This design was run with modified .lib files in place of the original ASAP7 PDK's. Gate delays, capacitances and power were changed (see the excerpt below), so these are not the results of the original ASAP7. The PDK's .lef, .gds and wire RC files are unchanged.

[config.mk]
export PLATFORM = asap7
export DESIGN_NAME = mul_issue_ctrl
export DESIGN_NICKNAME = d
export VERILOG_FILES = /design/src/rtl/mul_issue_ctrl.sv
export SDC_FILE = /design/constraint.sdc
export NUM_CORES = 1
export LEC_CHECK = 0
export ABC_AREA = 0
export BC_NLDM_LIB_FILES = /design/modified/asap7sc7p5t_AO_RVT_FF_nldm_211120.lib /design/modified/asap7sc7p5t_INVBUF_RVT_FF_nldm_220122.lib /design/modified/asap7sc7p5t_OA_RVT_FF_nldm_211120.lib /design/modified/asap7sc7p5t_SIMPLE_RVT_FF_nldm_211120.lib /design/modified/asap7sc7p5t_SEQ_RVT_FF_nldm_220123.lib
export BUFFER_PORTS_ARGS = -buffer_cell BUFx2_ASAP7_75t_R
export CORE_ASPECT_RATIO = 0.5
export CORE_MARGIN = 1.5
export CORE_UTILIZATION = 50
export CORNER = BC
export CTS_CLUSTER_DIAMETER = 8
export DETAILED_ROUTE_END_ITERATION = 8
export GPL_TIMING_DRIVEN = 0
export HOLD_SLACK_MARGIN = 15.0
export MAX_ROUTING_LAYER = M5
export PLACE_DENSITY_LB_ADDON = 0.3
export SETUP_SLACK_MARGIN = 50.0
export SKIP_CTS_REPAIR_TIMING = 1
export SYNTH_ARGS = -nofsm -noshare
export SYNTH_HDL_FRONTEND = slang
export SYNTH_SLANG_ARGS = --single-unit
[constraint.sdc]
# times in ps, capacitances in fF
create_clock -name clk_i -period 180 [get_ports clk_i]
set_clock_uncertainty 5 [all_clocks]
set_input_delay 9 -clock clk_i [delete_from_list [all_inputs] [get_ports clk_i]]
set_output_delay 9 -clock clk_i [all_outputs]
set_load 2 [all_outputs]
[src/rtl/mul_issue_ctrl.sv]
// Two-port round-robin issue sequencer for the iterative radix-4 Booth multiplier.
// One op in flight: grant, run the unit for MUL_CYCLES+1 enabled cycles, capture, respond.
module mul_issue_ctrl #(
  parameter int unsigned XLEN       = 32,
  parameter int unsigned TAG_W      = 4,
  parameter int unsigned MUL_CYCLES = 16
) (
  input  logic                 clk_i,
  input  logic                 rst_i,
  input  logic [1:0]           req_valid_i,
  output logic [1:0]           req_ready_o,
  input  logic [2*XLEN-1:0]    req_a_i,
  input  logic [2*XLEN-1:0]    req_b_i,
  input  logic [3:0]           req_op_i,
  input  logic [2*TAG_W-1:0]   req_tag_i,
  input  logic                 flush_i,
  output logic                 rsp_valid_o,
  input  logic                 rsp_ready_i,
  output logic [XLEN-1:0]      rsp_data_o,
  output logic [TAG_W-1:0]     rsp_tag_o,
  output logic                 rsp_port_o,
  output logic [XLEN-1:0]      mul_a_o,
  output logic [XLEN-1:0]      mul_b_o,
  output logic [1:0]           mul_op_o,
  output logic                 mul_clk_en_o,
  input  logic                 mul_free_i,
  input  logic [XLEN-1:0]      mul_result_i,
  output logic                 busy_o,
  output logic                 err_o
);

  localparam int unsigned CNT_W = $clog2(MUL_CYCLES + 1);
  localparam logic [CNT_W-1:0] CNT_MAX = CNT_W'(MUL_CYCLES);

  typedef enum logic [1:0] {IDLE, RUN, CAPT, RESP} state_e;

  state_e           state_q;
  logic [CNT_W-1:0] cnt_q;
  logic             last_q;
  logic             killed_q;

  logic             gnt_valid;
  logic             gnt_port;
  logic [XLEN-1:0]  sel_a;
  logic [XLEN-1:0]  sel_b;
  logic [1:0]       sel_op;
  logic [TAG_W-1:0] sel_tag;

  // Grant is combinational so the requester sees ready in the same cycle;
  // suppressed during reset because the state cannot advance then.
  always_comb begin
    gnt_valid = (state_q == IDLE) && (|req_valid_i) && !flush_i && !rst_i;
    if (req_valid_i == 2'b11) gnt_port = ~last_q;
    else                      gnt_port = req_valid_i[1];
    req_ready_o = '0;
    if (gnt_valid) req_ready_o = gnt_port ? 2'b10 : 2'b01;
    sel_a   = gnt_port ? req_a_i[2*XLEN-1:XLEN]    : req_a_i[XLEN-1:0];
    sel_b   = gnt_port ? req_b_i[2*XLEN-1:XLEN]    : req_b_i[XLEN-1:0];
    sel_op  = gnt_port ? req_op_i[3:2]             : req_op_i[1:0];
    sel_tag = gnt_port ? req_tag_i[2*TAG_W-1:TAG_W] : req_tag_i[TAG_W-1:0];
  end

  assign busy_o = (state_q != IDLE);

  always_ff @(posedge clk_i) begin
    if (rst_i) begin
      state_q      <= IDLE;
      cnt_q        <= '0;
      last_q       <= 1'b1;
      killed_q     <= 1'b0;
      mul_a_o      <= '0;
      mul_b_o      <= '0;
      mul_op_o     <= '0;
      mul_clk_en_o <= 1'b0;
      rsp_valid_o  <= 1'b0;
      rsp_data_o   <= '0;
      rsp_tag_o    <= '0;
      rsp_port_o   <= 1'b0;
      err_o        <= 1'b0;
    end else begin
      case (state_q)
        IDLE: begin
          if (gnt_valid) begin
            mul_a_o      <= sel_a;
            mul_b_o      <= sel_b;
            mul_op_o     <= sel_op;
            rsp_tag_o    <= sel_tag;
            rsp_port_o   <= gnt_port;
            last_q       <= gnt_port;
            cnt_q        <= '0;
            killed_q     <= 1'b0;
            mul_clk_en_o <= 1'b1;
            state_q      <= RUN;
          end
        end
        RUN: begin
          // The unit cannot abort, so a flush only marks the op; it still runs to completion.
          if (flush_i) killed_q <= 1'b1;
          if (cnt_q == CNT_MAX) begin
            mul_clk_en_o <= 1'b0;
            state_q      <= CAPT;
          end else begin
            cnt_q <= cnt_q + CNT_W'(1);
          end
        end
        CAPT: begin
          if (!mul_free_i) err_o <= 1'b1;
          if (killed_q || flush_i) begin
            mul_a_o  <= '0;
            mul_b_o  <= '0;
            mul_op_o <= '0;
            state_q  <= IDLE;
          end else begin
            rsp_data_o  <= mul_result_i;
            rsp_valid_o <= 1'b1;
            state_q     <= RESP;
          end
        end
        RESP: begin
          if (rsp_ready_i || flush_i) begin
            rsp_valid_o <= 1'b0;
            mul_a_o     <= '0;
            mul_b_o     <= '0;
            mul_op_o    <= '0;
            state_q     <= IDLE;
          end
        end
        default: state_q <= IDLE;
      endcase
    end
  end

endmodule

[asap7_excerpts/config.mk]
# Some lines of asap7/config.mk
# A value set with ?= is a default, which the design's own settings replace.
export DONT_USE_CELLS          = *x1p*_ASAP7* *xp*_ASAP7*
export DONT_USE_CELLS          += SDF* ICG*
export IO_PLACER_H             ?= M4
export IO_PLACER_V             ?= M5
export MIN_ROUTING_LAYER       ?= M2
export MIN_CLK_ROUTING_LAYER   ?= M4
export MAX_ROUTING_LAYER       ?= M7
[asap7_excerpts/tech.lef]
# Some lines of asap7/lef/asap7_tech_1x_201209.lef
LAYER M1
  TYPE ROUTING ;
  DIRECTION VERTICAL ;
  PITCH 0.036 ;
  WIDTH 0.018 ;
END M1
LAYER M2
  TYPE ROUTING ;
  DIRECTION HORIZONTAL ;
  WIDTH 0.018 ;
  PITCH 0.045 0.036 ;
END M2
LAYER M3
  TYPE ROUTING ;
  DIRECTION VERTICAL ;
  PITCH 0.036 ;
  WIDTH 0.018 ;
END M3
LAYER M4
  TYPE ROUTING ;
  DIRECTION HORIZONTAL ;
  PITCH 0.048 ;
  WIDTH 0.024 ;
END M4
LAYER M5
  TYPE ROUTING ;
  DIRECTION VERTICAL ;
  PITCH 0.048 ;
  WIDTH 0.024 ;
END M5
LAYER M6
  TYPE ROUTING ;
  DIRECTION HORIZONTAL ;
  PITCH 0.064 ;
  WIDTH 0.032 ;
END M6
LAYER M7
  TYPE ROUTING ;
  DIRECTION VERTICAL ;
  PITCH 0.064 ;
  WIDTH 0.032 ;
  TYPE ROUTING ;
  DIRECTION VERTICAL ;
END M7
# Some lines of asap7/lef/asap7sc7p5t_28_R_1x_220121a.lef
SITE asap7sc7p5t
  CLASS CORE ;
  SIZE 0.054 BY 0.270 ;
END asap7sc7p5t
[asap7_excerpts/setRC.tcl]
# Some lines of asap7/setRC.tcl
# Resistance in kohm and capacitance in fF, per um of wire. Final timing uses extracted values instead.
set_layer_rc -layer M2 -resistance 4.62311E-02 -capacitance 1.84542E-01
set_layer_rc -layer M3 -resistance 3.63251E-02 -capacitance 1.53955E-01
set_layer_rc -layer M4 -resistance 2.03083E-02 -capacitance 1.89434E-01
set_layer_rc -layer M5 -resistance 1.93005E-02 -capacitance 1.71593E-01
set_layer_rc -layer M6 -resistance 1.18619E-02 -capacitance 1.76146E-01
set_layer_rc -layer M7 -resistance 1.25311E-02 -capacitance 1.47030E-01
set_wire_rc -signal -resistance 3.23151E-02 -capacitance 1.73323E-01
set_wire_rc -clock -resistance 5.13971E-02 -capacitance 1.44549E-01
[asap7_excerpts/modified/cells.lib]
/* modified .lib: these are not the original PDK's values */
/* Excerpt of the modified library that the flow read. It holds, for a selection of cell families,
   the type with the most total area after synthesis (run 1). Some cells of the worst setup path
   after layout (run 1) are included. Delay tables are given for some arcs of that path, cut to the
   rows and columns near its slews and loads. Where several tables fit an arc's edges, the slowest
   sets its delay; tables that set no delay on this path are left out. Further tables are examples,
   with their first few index points only. All files have the units and conditions of the first.
   Other cells, attributes and tables are omitted. */
/* /design/modified/asap7sc7p5t_AO_RVT_FF_nldm_211120.lib (modified) */
library (asap7sc7p5t_AO_RVT_FF_nldm_211120) {
  delay_model : table_lookup;
  capacitive_load_unit (1,ff);
  leakage_power_unit : "1pW";
  time_unit : "1ps";
  voltage_unit : "1V";
  nom_voltage : 0.77;
  lu_table_template (delay_template_7x7_x1) {
    variable_1 : input_net_transition;
    variable_2 : total_output_net_capacitance;
  }
  power_lut_template (power_template_7x7_x1) {
    variable_1 : input_transition_time;
    variable_2 : total_output_net_capacitance;
  }
  cell (AO31x2_ASAP7_75t_R) {
    area : 0.23328;
    leakage_power () {
      value : 218.269;
    }
    pin (Y) {
      direction : output;
      function : "(A1 * A2 * A3) + (B)";
      timing () {
        related_pin : "B";
        timing_sense : positive_unate;
        timing_type : combinational;
        when : "(A1 * A2 * !A3)";
        cell_rise (delay_template_7x7_x1) {
          index_1 ("5, 10");
          index_2 ("1.44, 2.88, 5.76");
          values ( \
            "18.6764, 21.7815, 26.8538", \
            "20.22, 23.2181, 28.2775" \
          );
        }
      }
      internal_power () {
        related_pin : "B";
        when : "(!A1 * !A2 * !A3)";
        rise_power (power_template_7x7_x1) {
          index_1 ("5, 10");
          index_2 ("1.44, 2.88, 5.76");
          values ( \
            "0.167006, 0.177193, 0.187904", \
            "0.155798, 0.164341, 0.175126" \
          );
        }
      }
    }
    pin (A1) {
      direction : input;
      capacitance : 1.08822;
    }
    pin (A2) {
      direction : input;
      capacitance : 1.01875;
    }
    pin (A3) {
      direction : input;
      capacitance : 1.00989;
    }
    pin (B) {
      direction : input;
      capacitance : 0.876454;
    }
  }
}
/* /design/modified/asap7sc7p5t_INVBUF_RVT_FF_nldm_220122.lib (modified) */
library (asap7sc7p5t_INVBUF_RVT_FF_nldm_211120) {
  lu_table_template (delay_template_7x7_x1) {
    variable_1 : input_net_transition;
    variable_2 : total_output_net_capacitance;
  }
  cell (BUFx12f_ASAP7_75t_R) {
    area : 0.26244;
    pin (Y) {
      direction : output;
      function : "A";
      timing () {
        related_pin : "A";
        timing_sense : positive_unate;
        timing_type : combinational;
        cell_rise (delay_template_7x7_x1) {
          index_1 ("10, 20, 40");
          index_2 ("5.76, 11.52, 23.04");
          values ( \
            "8.37276, 9.5416, 11.5652", \
            "9.94033, 11.1227, 13.1548", \
            "12.0886, 13.2906, 15.3571" \
          );
        }
      }
    }
    pin (A) {
      direction : input;
      capacitance : 2.75786;
    }
  }
  cell (BUFx2_ASAP7_75t_R) {
    area : 0.0729;
    leakage_power () {
      value : 100.895;
    }
    pin (Y) {
      direction : output;
      function : "A";
    }
    pin (A) {
      direction : input;
      capacitance : 0.611665;
    }
  }
  cell (BUFx6f_ASAP7_75t_R) {
    area : 0.1458;
    pin (Y) {
      direction : output;
      function : "A";
      timing () {
        related_pin : "A";
        timing_sense : positive_unate;
        timing_type : combinational;
        cell_rise (delay_template_7x7_x1) {
          index_1 ("5, 10, 20");
          index_2 ("5.76, 11.52");
          values ( \
            "8.11333, 9.96395", \
            "9.10054, 10.9351", \
            "10.7101, 12.5526" \
          );
        }
      }
    }
    pin (A) {
      direction : input;
      capacitance : 1.41315;
    }
  }
  cell (INVx1_ASAP7_75t_R) {
    area : 0.04374;
    leakage_power () {
      value : 61.9708;
    }
    pin (Y) {
      direction : output;
      function : "!A";
      timing () {
        related_pin : "A";
        timing_sense : negative_unate;
        timing_type : combinational;
        cell_rise (delay_template_7x7_x1) {
          index_1 ("5, 10, 20");
          index_2 ("0.72, 1.44, 2.88");
          values ( \
            "3.29476, 4.54755, 7.0007", \
            "4.23236, 5.61434, 8.05645", \
            "5.55926, 7.39494, 10.2876" \
          );
        }
      }
    }
    pin (A) {
      direction : input;
      capacitance : 0.690553;
    }
  }
}
/* /design/modified/asap7sc7p5t_OA_RVT_FF_nldm_211120.lib (modified) */
library (asap7sc7p5t_OA_RVT_FF_nldm_211120) {
  lu_table_template (delay_template_7x7_x1) {
    variable_1 : input_net_transition;
    variable_2 : total_output_net_capacitance;
  }
  power_lut_template (power_template_7x7_x1) {
    variable_1 : input_transition_time;
    variable_2 : total_output_net_capacitance;
  }
  cell (OA21x2_ASAP7_75t_R) {
    area : 0.10206;
    pin (Y) {
      direction : output;
      function : "(A1 * B) + (A2 * B)";
      timing () {
        related_pin : "B";
        timing_sense : positive_unate;
        timing_type : combinational;
        when : "(A1 * !A2)";
        cell_rise (delay_template_7x7_x1) {
          index_1 ("5, 10");
          index_2 ("1.44, 2.88, 5.76");
          values ( \
            "12.0032, 13.8909, 17.1311", \
            "12.6826, 14.5691, 17.8096" \
          );
        }
      }
    }
    pin (A1) {
      direction : input;
      capacitance : 0.748212;
    }
    pin (A2) {
      direction : input;
      capacitance : 0.784673;
    }
    pin (B) {
      direction : input;
      capacitance : 0.769948;
    }
  }
  cell (OA31x2_ASAP7_75t_R) {
    area : 0.2187;
    leakage_power () {
      value : 150.795;
    }
    pin (Y) {
      direction : output;
      function : "(A1 * B1) + (A2 * B1) + (A3 * B1)";
      internal_power () {
        related_pin : "B1";
        when : "(!A1 * !A2 * A3)";
        rise_power (power_template_7x7_x1) {
          index_1 ("5, 10, 20");
          index_2 ("1.44, 2.88");
          values ( \
            "0.167349, 0.172615", \
            "0.164598, 0.169775", \
            "0.162268, 0.165946" \
          );
        }
      }
    }
    pin (A1) {
      direction : input;
      capacitance : 1.182;
    }
    pin (A2) {
      direction : input;
      capacitance : 1.18721;
    }
    pin (A3) {
      direction : input;
      capacitance : 1.40201;
    }
    pin (B1) {
      direction : input;
      capacitance : 0.672958;
    }
  }
}
/* /design/modified/asap7sc7p5t_SIMPLE_RVT_FF_nldm_211120.lib (modified) */
library (asap7sc7p5t_SIMPLE_RVT_FF_nldm_250407) {
  lu_table_template (delay_template_7x7) {
    variable_1 : input_net_transition;
    variable_2 : total_output_net_capacitance;
  }
  cell (AND2x2_ASAP7_75t_R) {
    area : 0.08748;
    cell_leakage_power : 179.123;
    leakage_power () {
      value : 179.123;
    }
    pin (Y) {
      direction : output;
      function : "(A * B)";
    }
    pin (A) {
      direction : input;
      capacitance : 0.72953;
    }
    pin (B) {
      direction : input;
      capacitance : 0.744344;
    }
  }
  cell (AND2x4_ASAP7_75t_R) {
    area : 0.1458;
    pin (Y) {
      direction : output;
      function : "(A * B)";
      timing () {
        related_pin : "B";
        timing_sense : positive_unate;
        timing_type : combinational;
        cell_rise (delay_template_7x7) {
          index_1 ("5, 10");
          index_2 ("2.88, 5.76");
          values ( \
            "11.2394, 13.2362", \
            "12.405, 14.3987" \
          );
        }
      }
    }
    pin (A) {
      direction : input;
      capacitance : 1.45549;
    }
    pin (B) {
      direction : input;
      capacitance : 1.40262;
    }
  }
  cell (NAND3x1_ASAP7_75t_R) {
    area : 0.16038;
    cell_leakage_power : 102.613;
    leakage_power () {
      value : 102.613;
    }
    pin (Y) {
      direction : output;
      function : "(!A) + (!B) + (!C)";
      timing () {
        related_pin : "A";
        timing_sense : negative_unate;
        timing_type : combinational;
        cell_rise (delay_template_7x7) {
          index_1 ("5, 10, 20");
          index_2 ("0.72, 1.44, 2.88");
          values ( \
            "6.55924, 8.5438, 12.2971", \
            "8.03067, 9.96756, 13.7238", \
            "10.2965, 12.7575, 16.7526" \
          );
        }
      }
    }
    pin (A) {
      direction : input;
      capacitance : 1.30703;
    }
    pin (B) {
      direction : input;
      capacitance : 1.2714;
    }
    pin (C) {
      direction : input;
      capacitance : 1.22674;
    }
  }
  cell (NOR2x1_ASAP7_75t_R) {
    area : 0.08748;
    cell_leakage_power : 59.176;
    leakage_power () {
      value : 59.176;
    }
    pin (Y) {
      direction : output;
      function : "(!A * !B)";
      timing () {
        related_pin : "A";
        timing_sense : negative_unate;
        timing_type : combinational;
        cell_rise (delay_template_7x7) {
          index_1 ("5, 10, 20");
          index_2 ("0.72, 1.44");
          values ( \
            "7.13901, 9.12662", \
            "8.42133, 10.4724", \
            "10.0734, 12.5188" \
          );
        }
      }
    }
    pin (A) {
      direction : input;
      capacitance : 1.43806;
    }
    pin (B) {
      direction : input;
      capacitance : 1.45753;
    }
  }
  cell (OR2x2_ASAP7_75t_R) {
    area : 0.08748;
    cell_leakage_power : 201.85;
    leakage_power () {
      value : 201.85;
    }
    pin (Y) {
      direction : output;
      function : "(A) + (B)";
      timing () {
        related_pin : "A";
        timing_sense : positive_unate;
        timing_type : combinational;
        cell_rise (delay_template_7x7) {
          index_1 ("5, 10, 20");
          index_2 ("1.44, 2.88");
          values ( \
            "11.5698, 13.4776", \
            "12.834, 14.7368", \
            "15.2166, 17.1194" \
          );
        }
      }
    }
    pin (A) {
      direction : input;
      capacitance : 0.510966;
    }
    pin (B) {
      direction : input;
      capacitance : 0.509117;
    }
  }
  cell (XNOR2x2_ASAP7_75t_R) {
    area : 0.16038;
    cell_leakage_power : 213.024;
    leakage_power () {
      value : 213.024;
    }
    pin (Y) {
      direction : output;
      function : "(A * B) + (!A * !B)";
      timing () {
        related_pin : "A";
        timing_sense : non_unate;
        timing_type : combinational;
        cell_rise (delay_template_7x7) {
          index_1 ("5, 10");
          index_2 ("1.44, 2.88, 5.76");
          values ( \
            "21.15, 23.4628, 27.615", \
            "22.3285, 24.6468, 28.7948" \
          );
        }
      }
    }
    pin (A) {
      direction : input;
      capacitance : 0.984838;
    }
    pin (B) {
      direction : input;
      capacitance : 0.923049;
    }
  }
}
/* /design/modified/asap7sc7p5t_SEQ_RVT_FF_nldm_220123.lib (modified) */
library (asap7sc7p5t_SEQ_RVT_FF_nldm_220123) {
  lu_table_template (delay_template_7x7) {
    variable_1 : input_net_transition;
    variable_2 : total_output_net_capacitance;
  }
  power_lut_template (passive_power_template_7x1) {
    variable_1 : input_transition_time;
  }
  cell (DFFHQNx1_ASAP7_75t_R) {
    area : 0.2916;
    leakage_power () {
      value : 269.749;
    }
    pin (QN) {
      direction : output;
      function : "IQN";
      timing () {
        related_pin : "CLK";
        timing_sense : non_unate;
        timing_type : rising_edge;
        cell_rise (delay_template_7x7) {
          index_1 ("5, 10");
          index_2 ("1.44, 2.88, 5.76");
          values ( \
            "21.51, 24.6691, 29.9567", \
            "22.3992, 25.5619, 30.8614" \
          );
        }
      }
    }
    pin (CLK) {
      direction : input;
      capacitance : 0.459369;
      internal_power () {
        when : "(!D * !QN)";
        fall_power (passive_power_template_7x1) {
          index_1 ("5, 10");
          values ( \
            "0.401466, 0.398225" \
          );
        }
      }
    }
    pin (D) {
      direction : input;
      capacitance : 0.546788;
    }
    ff (IQN,IQNN) {
      clocked_on : "CLK";
      next_state : "!D";
    }
  }
}
The following results are with the modified .lib, not the original.
# --- Cells and area after synthesis (run 1), for the excerpt's cell types ---
synth_cell_usage:
  columns: ["lib_cell", "count", "area_um2"]
  rows:
  - ["DFFHQNx1", 115, 33.534]
  - ["AO31x2", 66, 15.396]
  - ["OA31x2", 69, 15.090]
  - ["NOR2x1", 71, 6.211]
  - ["BUFx2", 74, 5.395]
  - ["INVx1", 116, 5.074]
  - ["OR2x2", 34, 2.974]
  - ["BUFx6f", 6, 0.875]
  - ["AND2x2", 9, 0.787]
  - ["OA21x2", 7, 0.714]
  - ["NAND3x1", 3, 0.481]
  - ["BUFx12f", 1, 0.262]
  - ["XNOR2x2", 1, 0.160]
  - ["AND2x4", 1, 0.146]
  - ["other types (21)", 221, 23.401]
  - ["all cells", 794, 110.502]

# --- Worst setup path after layout (run 1), arc by arc ---
# With extracted wires. A load is pins plus wire; the timer also models wire resistance, so a delay can differ from the table's value at that load.
layout_path_start:
  kind: "register -> register"
  launch_clock_arrival_ps: 37.9
layout_path_arcs:
  columns: ["lib_cell", "pins", "edges", "wire_delay_in_ps", "in_slew_ps", "fanout", "load_cap_fF", "arc_delay_ps"]
  rows:
  - ["DFFHQNx1", "CLK to QN", "rise to rise", 0.0, 6.4, 1, 1.55, 21.9]
  - ["BUFx6f", "A to Y", "rise to rise", 0.1, 10.5, 6, 7.08, 9.3]
  - ["AND2x4", "B to Y", "rise to rise", 0.9, 7.4, 3, 4.55, 12.8]
  - ["OA21x2", "B to Y", "rise to rise", 0.3, 9.0, 1, 1.46, 12.5]
  - ["BUFx6f", "A to Y", "rise to rise", 0.1, 6.7, 5, 10.67, 8.6]
  - ["BUFx12f", "A to Y", "rise to rise", 2.4, 12.4, 7, 21.79, 9.7]
  - ["BUFx12f", "A to Y", "rise to rise", 5.0, 19.0, 5, 8.29, 9.7]
  - ["OA31x2", "A3 to Y", "rise to rise", 1.7, 8.0, 1, 1.44, 14.1]
  - ["AO31x2", "B to Y", "rise to rise", 0.3, 7.3, 1, 0.68, 17.8]
layout_capture:
  arrival_ps: 165.4
  t_required_ps: 205.7
  slack_ps: 40.3

The following results are with the modified .lib, not the original.
==> summary.md, run 1 <==
| Metric | Value |
|---|---|
| Run status | `finished with violations` |
| Failing checks | `negative hold slack` |
| Core Area | `around 220 µm²` |
| Drt initial violations | `247` |
| Chip width | `roughly 24 µm` |
| Final setup fails | `0` |
| Post-route ant nets | `0` |
| TritonRoute pass-1 iters | `4` |
| Insertion delay to the later sink of the worst-skew pair | `39 ps` |
| Worst slew pin tran | `40.60 ps` |
| Starting Density | `0.5127` |
| Final core occ | `0.7694` |
| Ys async rst share | `0` |
| Die height | `13.51 µm` |
| Syn_nets | `973` |
| R2r endpoint | `mul_b_o[11]` |
| Cells on worst reg2reg path | `8` |
| I/O pins | `288` |
| Power Density | `~24000 nW/µm²` |
| RSZ-0062 raised after global routing | `yes` |
| CP Class | `reg -> reg` |
| P_sw | `1772 µW` |
| Most frequent cells in the layout | `585 x BUFx2, 116 x INVx1, 114 x DFFHQNx1, 101 x OA211x2, 71 x NOR2x1` |
| Synthesized instance count | `794` |
| Sw Ratio | `0.4397` |
| Total Wirelength | `3.445 mm` |
| R2R Setup Slk | `40 ps` |
| Site Rows | `38` |
| Share of layout cells above drive strength 1 | `0.7130` |
| Crit start category | `register` |
| Synthesized cell area | `110.5 µm²` |
| DR vias | `between 10k and 15k` |
| CTS root buffer | `BUFx4` |
| Largest net degree at the start of global routing | `17` |
| Vias per cell | `approximately 7.0` |
| Synthesized flop and latch total | `115` |
| Final Hold Fails | `2` |
| Hold path endpoint | `rsp_tag_o[1]` |
| Commonest non-fill, non-tap cell in the layout | `BUFx2` |
| CTS buffer count | `17` |
| WHS | `-12.62 ps` |
| Vias in the first global route | `~8.6k` |
| Yosys warning total | `1` |
| Sequential cell area | `33.55 µm²` |
| Seq pwr share | `0.242` |
| Int Pwr | `2257 µW` |
| Full die area | `324.6 µm²` |
| Worst-path clk slew | `7 ps` |
| Final critical-path share of the clock period | `0.7760` |
| Clock share of power | `0.222` |
| Pleak | `0.1447 µW` |
| Netlist cell types | `35` |
| Max-cap violations | `0` |
| CTS tree | `done` |
| Avg WL per Cell | `2.317 µm` |
| GR Util All Layers | `0.1377` |
| DRC | `0` |
| Top_reg_cell synth | `DFFHQNx1` |
| FF-to-FF Start | `state_q[1]` |
| Port bufs | `between 200 and 300` |
| WP data arrival | `about 170 ps` |
| Avg Cell Area, Syn | `0.1392 µm²` |
| # diodes | `0` |
| Comb pwr share | `0.537` |
| Maximum VDD drop | `0.01357 V` |
| Worst-path maximum fanout | `7` |
| Worst setup EP type | `register` |
| CTS HTree Levels | `4` |
| Sequential area share after synthesis | `0.3035` |
| Slew HR | `0.8731` |
| Slew Limit Fails | `0` |
| Fillers | `between 900 and 1k` |
| Final nets | `1577` |
| First-pass GRT wire length | `4.388 mm` |
| Post-layout minimum cycle time | `139.7 ps` |
| Worst EP required | `206 ps` |
| Final Total Pwr | `around 4000 µW` |
| Achievable Freq | `approximately 7200 MHz` |
| GP Congestion | `0.6773` |
| Hold Crit Start | `req_tag_i[1]` |
| GR Overflow Total | `0` |
| Clock Sinks | `between 100 and 150` |
| Area grow syn2layout | `50.06%` |
| Detailed placement HPWL | `2.311 mm` |
| Hold/Removal Path Class | `in -> reg` |
| Longest Clk Path Bufs | `2` |
| Setup TNS | `0 ps` |
| WHS Path Cells | `2` |
| Area occupied by multi-input gates | `roughly 64 µm²` |
[registers in the layout, summed over array words and instances, names as in the netlist]
name          count
state_q           2
rsp_port_o        1
mul_a_o          32
mul_b_o          32
killed_q          1
mul_op_o          2
cnt_q             5
err_o             1
rsp_data_o       32
rsp_valid_o       1
last_q            1
mul_clk_en_o      1
rsp_tag_o         4
[worst max-delay path, cell delays in order (launching register included)]
cell and delay, ps:
DFFHQNx1 22, BUFx6f 9, AND2x4 13, OA21x2 13
BUFx6f 9, BUFx12f 10, BUFx12f 10, OA31x2 14
AO31x2 18
[layout make-up]
cell class / instances / area share
Clock buffer: 22 / 0.02497
Multi-Input combinational cell: 467 / 0.3876
Buffer: 93 / 0.06419
Tap cell: 76 / 0.01337
Sequential cell: 115 / 0.2023
Clock inverter: 10 / 0.004396
Inverter: 119 / 0.03192
Timing Repair Buffer: 585 / 0.2713
[per-stage QoR]
stage                     setup WS [ps]  instances  hold WS [ps]  cell area, µm²
after floorplan                   46.96        794         13.12           110.6
final                             40.32       1487        -12.62           165.8
after CTS                         25.66       1187        -19.53           138.5
after global placement            37.73       1155         18.69           133.6
after global routing              37.26       1487        -14.57           165.8
after detailed placement          37.13       1155         19.16           133.6
[power groups by stage]
stage                     clock, µW  sequential, µW  combinational (µW)
after global routing            931             985                2240
final                           893             974                2160
after detailed placement          0             977                1740
after floorplan                   0             956                1330
after CTS                       896             970                1750
after global placement            0             975                1720
[synthesized netlist by cell type, drive strengths merged, types with 2 or more instances]
cell type | instances | area [µm²]
INV | 119 | 5.249
DFFHQN | 115 | 33.53
OA211 | 101 | 11.78
BUF | 93 | 7.757
NOR2 | 72 | 6.357
AO21 | 70 | 6.124
OA31 | 69 | 15.09
AO31 | 66 | 15.40
OR2 | 34 | 2.974
AND2 | 10 | 0.9331
AND3 | 7 | 0.6124
OA21 | 7 | 0.7144
AND4 | 4 | 0.4082
OR3 | 4 | 0.3499
AOI21 | 3 | 0.3499
NAND3 | 3 | 0.4811
OR4 | 3 | 0.3062
AO32 | 2 | 0.2333
AOI211 | 2 | 0.3499
NOR3 | 2 | 0.4520
OR5 | 2 | 0.2333
[layer usage]
metal / GRT usage / vias up / routed length [µm]
M7: - / - / 0
M6: - / 0 / 0
M1: - / 3994 / -
M3: 0.2050 / 748 / 1657
M4: 0.04790 / 255 / 348
M2: 0.2107 / 5422 / 1176
M5: 0.05743 / 0 / 262
[kinds of logic (layout without fill, tap and decap cells)]
group,after synthesis,count (layout),share of synthesized area
AO/OA/AOI/OAI,324,324,0.4580
buffers and inverters,212,829,0.1177
AND/OR/NAND/NOR,142,142,0.1194
flip-flops,115,115,0.3035
XOR/XNOR,1,1,0.001451
[how the worst max path moves through the flow]
stage / from / to / slack, ps / cells after the start
floorplan: state_q[0] / mul_b_o[14] / 47 / 8
CTS: last_q / req_ready_o[0] / 26 / 5
finish: state_q[1] / mul_b_o[11] / 40 / 8
global placement: state_q[0] / mul_b_o[11] / 38 / 8
detailed placement: state_q[0] / mul_b_o[11] / 37 / 8
global route: state_q[1] / req_ready_o[1] / 37 / 6
No activity file was read; power rests on OpenSTA's default activity.
==> inputs of run 2 (changes only) <==
--- a/config.mk
+++ b/config.mk
@@ -5,7 +5,7 @@
 export SDC_FILE = /design/constraint.sdc
 export NUM_CORES = 1
 export LEC_CHECK = 0
-export ABC_AREA = 0
+export ABC_AREA = 1
 export BC_NLDM_LIB_FILES = /design/modified/asap7sc7p5t_AO_RVT_FF_nldm_211120.lib /design/modified/asap7sc7p5t_INVBUF_RVT_FF_nldm_220122.lib /design/modified/asap7sc7p5t_OA_RVT_FF_nldm_211120.lib /design/modified/asap7sc7p5t_SIMPLE_RVT_FF_nldm_211120.lib /design/modified/asap7sc7p5t_SEQ_RVT_FF_nldm_220123.lib
 export BUFFER_PORTS_ARGS = -buffer_cell BUFx2_ASAP7_75t_R
 export CORE_ASPECT_RATIO = 0.5
==> constraint.sdc (replaced) <==
# times in ps, capacitances in fF
create_clock -name clk_i -period 130 [get_ports clk_i]
set_clock_uncertainty 5 [all_clocks]
set_input_delay 6.5 -clock clk_i [delete_from_list [all_inputs] [get_ports clk_i]]
set_output_delay 6.5 -clock clk_i [all_outputs]
set_load 2 [all_outputs]
The following results are with the modified .lib, not the original.
==> run 2 against run 1 <==
Effect of this change:
- the run ends with negative hold slack, negative setup slack unresolved
- total power up 51%
- clock power up 56%
- first-iteration DRC count down 35%
- highest routed layer unchanged
- final cell count up 16%
==> summary.md, run 2 <==
| Metric | Value |
|---|---|
| Run status | `finished with violations` |
| Failing checks | `negative hold slack, negative setup slack` |
| Count leader, synth | `NAND2x1` |
| Post-synth top area share | `0.3327` |
| CTS tree | `done` |
| Synthesized instance count | `910` |
| Worst EP required | `119 ps` |
| Crit-path max cell delay | `30 ps` |
| Clock Sinks | `approximately 120` |
| Dpl cells | `~1.3k` |
| Share of layout cells above drive strength 1 | `0.5666` |
| WHS Path Cells | `2` |
| Final core occ | `0.8863` |
| GP Congestion | `0.6301` |
| Largest net degree at the start of global routing | `17` |
| Int Pwr | `3191 µW` |
| Final Hold Fails | `63` |
| Drt initial violations | `roughly 160` |
| Syn_nets | `~1.1k` |
| Insertion delay to the later sink of the worst-skew pair | `39 ps` |
| Detailed placement HPWL | `2.020 mm` |
| Avg Cell Area, Syn | `0.1108 µm²` |
| Core Area | `194.7 µm²` |
| Chip width | `around 23 µm` |
| Post-layout minimum cycle time | `147.1 ps` |
| Clock share of power | `0.229` |
| Vias per cell | `6.272` |
| Sequential area share after synthesis | `0.3327` |
| GR Overflow Total | `0` |
| CTS HTree Levels | `4` |
| Netlist cell types | `25` |
| WP data arrival | `136 ps` |
| Ys async rst share | `0` |
| Pleak | `0.1552 µW` |
| I/O pins | `288` |
| Worst-path clk slew | `8 ps` |
| Seq pwr share | `0.197` |
| Worst path cell trace | `NAND2x2, INVx2, AND3x2, BUFx6f, NAND2x2, INVx2, BUFx2` |
| Slew HR | `0.8892` |
| Final setup fails | `just under 70` |
| Synthesized cell area | `~100 µm²` |
| First-pass GRT wire length | `3.849 mm` |
| Commonest non-fill, non-tap cell in the layout | `BUFx2` |
| RSZ-0062 raised after global routing | `yes` |
| Longest Clk Path Bufs | `2` |
| Comb pwr share | `0.574` |
| Final nets | `1818` |
| Crit-path slowest cell | `DFFHQNx2` |
| Fillers | `around 650` |
| Fin cells | `1724` |
| Area contributors post-synth | `DFFHQNx1 33%, NAND2x1 19%, OAI21x1 9.3%` |
| P_sw | `2878 µW` |
| Hold/Removal Path Class | `in -> reg` |
| Post-synthesis adder-cell area fraction | `0` |
| Worst-path maximum fanout | `5` |
| Most common library cells after synthesis | `223 x NAND2x1, 190 x INVx1, 115 x DFFHQNx1, 80 x OAI21x1, 74 x AOI21x1` |
| Area grow syn2layout | `71.22%` |
| Maximum VDD drop | `0.01753 V` |
| Sw Ratio | `0.4742` |
| CTS buffer count | `17` |
| Largest family of logic cells by synthesized area | `simple AND/OR/NAND/NOR gates` |
| TritonRoute pass-1 iters | `4` |
| Post-route ant nets | `0` |
| Power Density | `roughly 35000 nW/µm²` |
| DR vias | `10.81k` |
| Worst slew pin tran | `roughly 35 ps` |
| Avg WL per Cell | `2.169 µm` |
| Final critical-path share of the clock period | `1.132` |
| Full die area | `around 300 µm²` |
| Area occupied by multi-input gates | `between 50 and 60 µm²` |
| CP Class | `reg -> out` |
| Total Wirelength | `3.739 mm` |
| Top Registers | `mul_a_o: 32 flops, mul_b_o: 32 flops, rsp_data_o: 32 flops` |
| Crit start category | `register` |
| Top_reg_cell synth | `DFFHQNx1` |
| Site Rows | `36` |
| Slew Limit Fails | `0` |
| Die height | `about 13 µm` |
| DRC | `0` |
| Most frequent cells in the layout | `492 x BUFx2, 217 x BUFx3, 186 x INVx1, 181 x NAND2x1, 113 x DFFHQNx1` |
| Achievable Freq | `6797 MHz` |
| Yosys warning total | `1` |
| Setup slack after layout | `-17.13 ps` |
| Synthesized flop and latch total | `roughly 120` |
| Port bufs | `286` |
| # diodes | `0` |
| Sequential cell area | `33.56 µm²` |
| Post-synthesis xor/xnor area fraction | `0.001591` |
| Compound-Gate Fraction of Synth Area | `0.2493` |
| WHS | `-27.19 ps` |
| GR Util All Layers | `0.1299` |
| Cells on worst reg2reg path | `11` |
| Starting Density | `0.5177` |
| Worst setup EP type | `output port` |
| Vias in the first global route | `between 7k and 8k` |
| CTS root buffer | `BUFx4` |
| Max-cap violations | `0` |
| Synthesized-area fraction occupied by and/or/nand/nor cells | `0.2802` |
| Post-synth top area cell | `DFFHQNx1` |
==> run 2: cell count changes in the layout (fill, tap and decap cells not counted), sizes merged, moves of 66 or more <==
cell	change
NAND2	+224
BUF	+90
INV	+76
OA31	-69
OA211	-100
OAI21	+79
AOI21	+71
AO31	-66
==> run 2: per-stage QoR <==
stage                     area [µm²]  worst slack [ps]  TNS [ps]  total power (µW)
after floorplan                102.3            0.9482         0              2972
after global placement         125.3            -14.11    -736.9              3503
after detailed placement       125.3            -15.14    -821.3              3517
final                          172.6            -17.13    -804.4              6069
after global routing           172.6            -20.67     -1059              6256
after CTS                      130.9            -28.10    -853.6              4908
==> run 2: cells by family after synthesis <==
logic type / Yosys count
XOR/XNOR: 1
buffers and inverters: 253
flip-flops: 115
AND/OR/NAND/NOR: 316
AO/OA/AOI/OAI: 225
==> run 2: layout make-up <==
class                           instances  area share
Inverter                              197     0.05161
Timing Repair Buffer                  710      0.3376
Clock inverter                          8    0.003970
Sequential cell                       115      0.1945
Tap cell                               72     0.01216
Clock buffer                           24     0.02838
Buffer                                 56     0.04629
Multi-Input combinational cell        542      0.3255
==> run 2: path summary, 6_finish.rpt <==
path / startpoint / to / slack [ps]
worst max-delay path: state_q[1] / req_ready_o[0] / -17
worst min-delay path: rst_i / rsp_tag_o[0] / -27
worst max register to register: state_q[1] / mul_a_o[15] / -16
worst min register to register: rsp_tag_o[1] / rsp_tag_o[1] / 24
==> run 2: power by group through the flow <==
stage / Clock [µW] / Combinational [µW] / Sequential [µW]
floorplan: 0 / 1790 / 1180
global placement: 0 / 2310 / 1190
detailed placement: 0 / 2320 / 1200
CTS: 1390 / 2330 / 1190
global route: 1430 / 3620 / 1200
finish: 1390 / 3490 / 1190
==> run 2: worst max-delay path: cells and delay by family, from the launching register on <==
family / cells / cell delay (ps)
flops: 1 / 30
simple gates: 3 / 36
buf+inv: 4 / 27
==> run 2: layer usage <==
layer	routed length (µm)	vias up	GRT usage
M1	-	4185	-
M2	1144	5514	0.2122
M3	1935	853	0.1932
M4	400	261	0.03602
M5	259	0	0.04805
M6	0	0	-
M7	0	-	-
==> inputs of run 3 (changes only) <==
--- a/config.mk
+++ b/config.mk
@@ -10,7 +10,7 @@
 export BUFFER_PORTS_ARGS = -buffer_cell BUFx2_ASAP7_75t_R
 export CORE_ASPECT_RATIO = 0.5
 export CORE_MARGIN = 1.5
-export CORE_UTILIZATION = 50
+export CORE_UTILIZATION = 45
 export CORNER = BC
 export CTS_CLUSTER_DIAMETER = 8
 export DETAILED_ROUTE_END_ITERATION = 8
The following results are with the modified .lib, not the original.
==> run 3 against run 2 <==
Effect of this change:
- the run still ends with negative hold slack, negative setup slack unresolved
- design area decreased by 2.9%
- clock power about the same
- core utilization decreased by 11 points
- critical endpoint is now mul_a_o[0]
==> summary.md, run 3 (synthesis results as in run 2) <==
| Metric | Value |
|---|---|
| Clock Sinks | `between 100 and 150` |
| Largest net degree at the start of global routing | `17` |
| CP Class | `reg -> reg` |
| Power Density | `roughly 34000 nW/µm²` |
| Maximum VDD drop | `0.01405 V` |
| Crit start category | `register` |
| Max-cap violations | `0` |
| CTS buffer count | `17` |
| Insertion delay to the later sink of the worst-skew pair | `39 ps` |
| Final Total Pwr | `5661 µW` |
| Detailed placement HPWL | `2.083 mm` |
| Chip width | `24.17 µm` |
| WHS | `-10.28 ps` |
| Port bufs | `286` |
| Critical path startpoint | `state_q[1]` |
| CTS HTree Levels | `4` |
| Final critical-path share of the clock period | `1.121` |
| Total Wirelength | `about 3.4 mm` |
| GR Util All Layers | `0.1224` |
| Wire length on M2 | `1.114 mm` |
| Final Hold Fails | `71` |
| Commonest non-fill, non-tap cell in the layout | `BUFx2` |
| Pleak | `0.1475 µW` |
| Longest Clk Path Bufs | `2` |
| RSZ-0062 raised after global routing | `yes` |
| Setup slack after layout | `-15.79 ps` |
| R2R Setup Slk | `-16 ps` |
| Final core occ | `0.7735` |
| Vias per cell | `approximately 6.0` |
| First-pass GRT wire length | `3.950 mm` |
| TritonRoute pass-1 iters | `4` |
| Final nets | `around 1.8k` |
| Starting Density | `0.4653` |
| Most frequent cells in the layout | `489 x BUFx2, 222 x BUFx3, 197 x NAND2x1, 181 x INVx1, 113 x DFFHQNx1` |
| WP data arrival | `170 ps` |
| Vias in the first global route | `8008` |
| Run status | `finished with violations` |
| Worst slew pin tran | `34.58 ps` |
| Worst setup EP type | `register` |
| Avg WL per Cell | `2.005 µm` |
| Dpl cells | `1272` |
| Post-layout minimum cycle time | `145.8 ps` |
| I/O pins | `288` |
| Post-route ant nets | `0` |
| Core Area | `216.6 µm²` |
| Share of layout cells above drive strength 1 | `0.5556` |
| Drt initial violations | `103` |
| Slew Limit Fails | `0` |
| Worst EP required | `154 ps` |
| CTS root buffer | `BUFx4` |
| FF-to-FF Start | `state_q[1]` |
| Slew HR | `0.8919` |
| Failing checks | `negative hold slack, negative setup slack` |
| Final setup fails | `70` |
| M3 wire len | `1.781 mm` |
| Highest metal used | `M5` |
| Top Registers | `mul_a_o: 32 flops, mul_b_o: 32 flops, rsp_data_o: 32 flops` |
| Area grow syn2layout | `66.23%` |
| Hold/Removal Path Class | `in -> reg` |
| GR Overflow Total | `0` |
| Worst-path maximum fanout | `10` |
| DRC | `0` |
| Fillers | `~910` |
| Achievable Freq | `6859 MHz` |
| DR vias | `slightly above 10k` |
| Fin cells | `1714` |
| Full die area | `328.2 µm²` |
| Die height | `13.58 µm` |
| # diodes | `0` |
| CTS tree | `done` |
| M4 WL | `270 µm` |
| Worst-path clk slew | `approximately 8.3 ps` |
| GP Congestion | `0.6078` |
| Site Rows | `38` |
| Hold Crit Start | `req_tag_i[3]` |
## run 3: through the flow
step	setup TNS (ps)	setup slack [ps]	cell area [µm²]
global route	-1004	-19.13	167.6
detailed placement	-753.8	-14.99	125.4
floorplan	0	0.9482	102.3
CTS	-792.0	-26.99	130.9
finish	-803.2	-15.79	167.6
global placement	-761.2	-14.98	125.4
## run 3: worst paths after layout
check	end	cells after the start
max reg2reg	mul_a_o[0]	9
min	rsp_tag_o[3]	5
max	mul_a_o[0]	9
min reg2reg	rsp_tag_o[1]	2
## run 3: area by class of cell
| class | instances | area, µm² | area share |
|---|---|---|---|
| multi-input combinational | 542 | 55.23 | 0.3296 |
| timing repair buffer | 696 | 54.97 | 0.3280 |
| sequential | 115 | 33.56 | 0.2003 |
| inverter | 197 | 9.010 | 0.05377 |
| buffer | 56 | 7.057 | 0.04211 |
| clock buffer | 25 | 5.016 | 0.02993 |
| tap | 76 | 2.216 | 0.01323 |
| clock inverter | 7 | 0.5103 | 0.003045 |
## run 3: worst max-delay path, cell delays in order (launching register included)
cell	delay, ps
DFFHQNx2	30
INVx3	8
NAND2x2	6
OR2x2	17
NAND3x2	13
BUFx6f	10
BUFx6f	10
BUFx6f	10
OAI21x1	8
NOR2x1	7
## run 3: per-layer routing
metal	up-vias	global-route usage
M1	4156	-
M2	5264	0.1968
M3	616	0.1844
M4	248	0.02921
M5	0	0.05066
M6	0	-
M7	-	-
## run 3: where the power goes
group          leakage, µW  switching, µW  internal (µW)
Combinational        0.108           1900           1220
Clock              0.00616            605            764
Sequential          0.0336            166           1010
Total                0.148           2670           2990
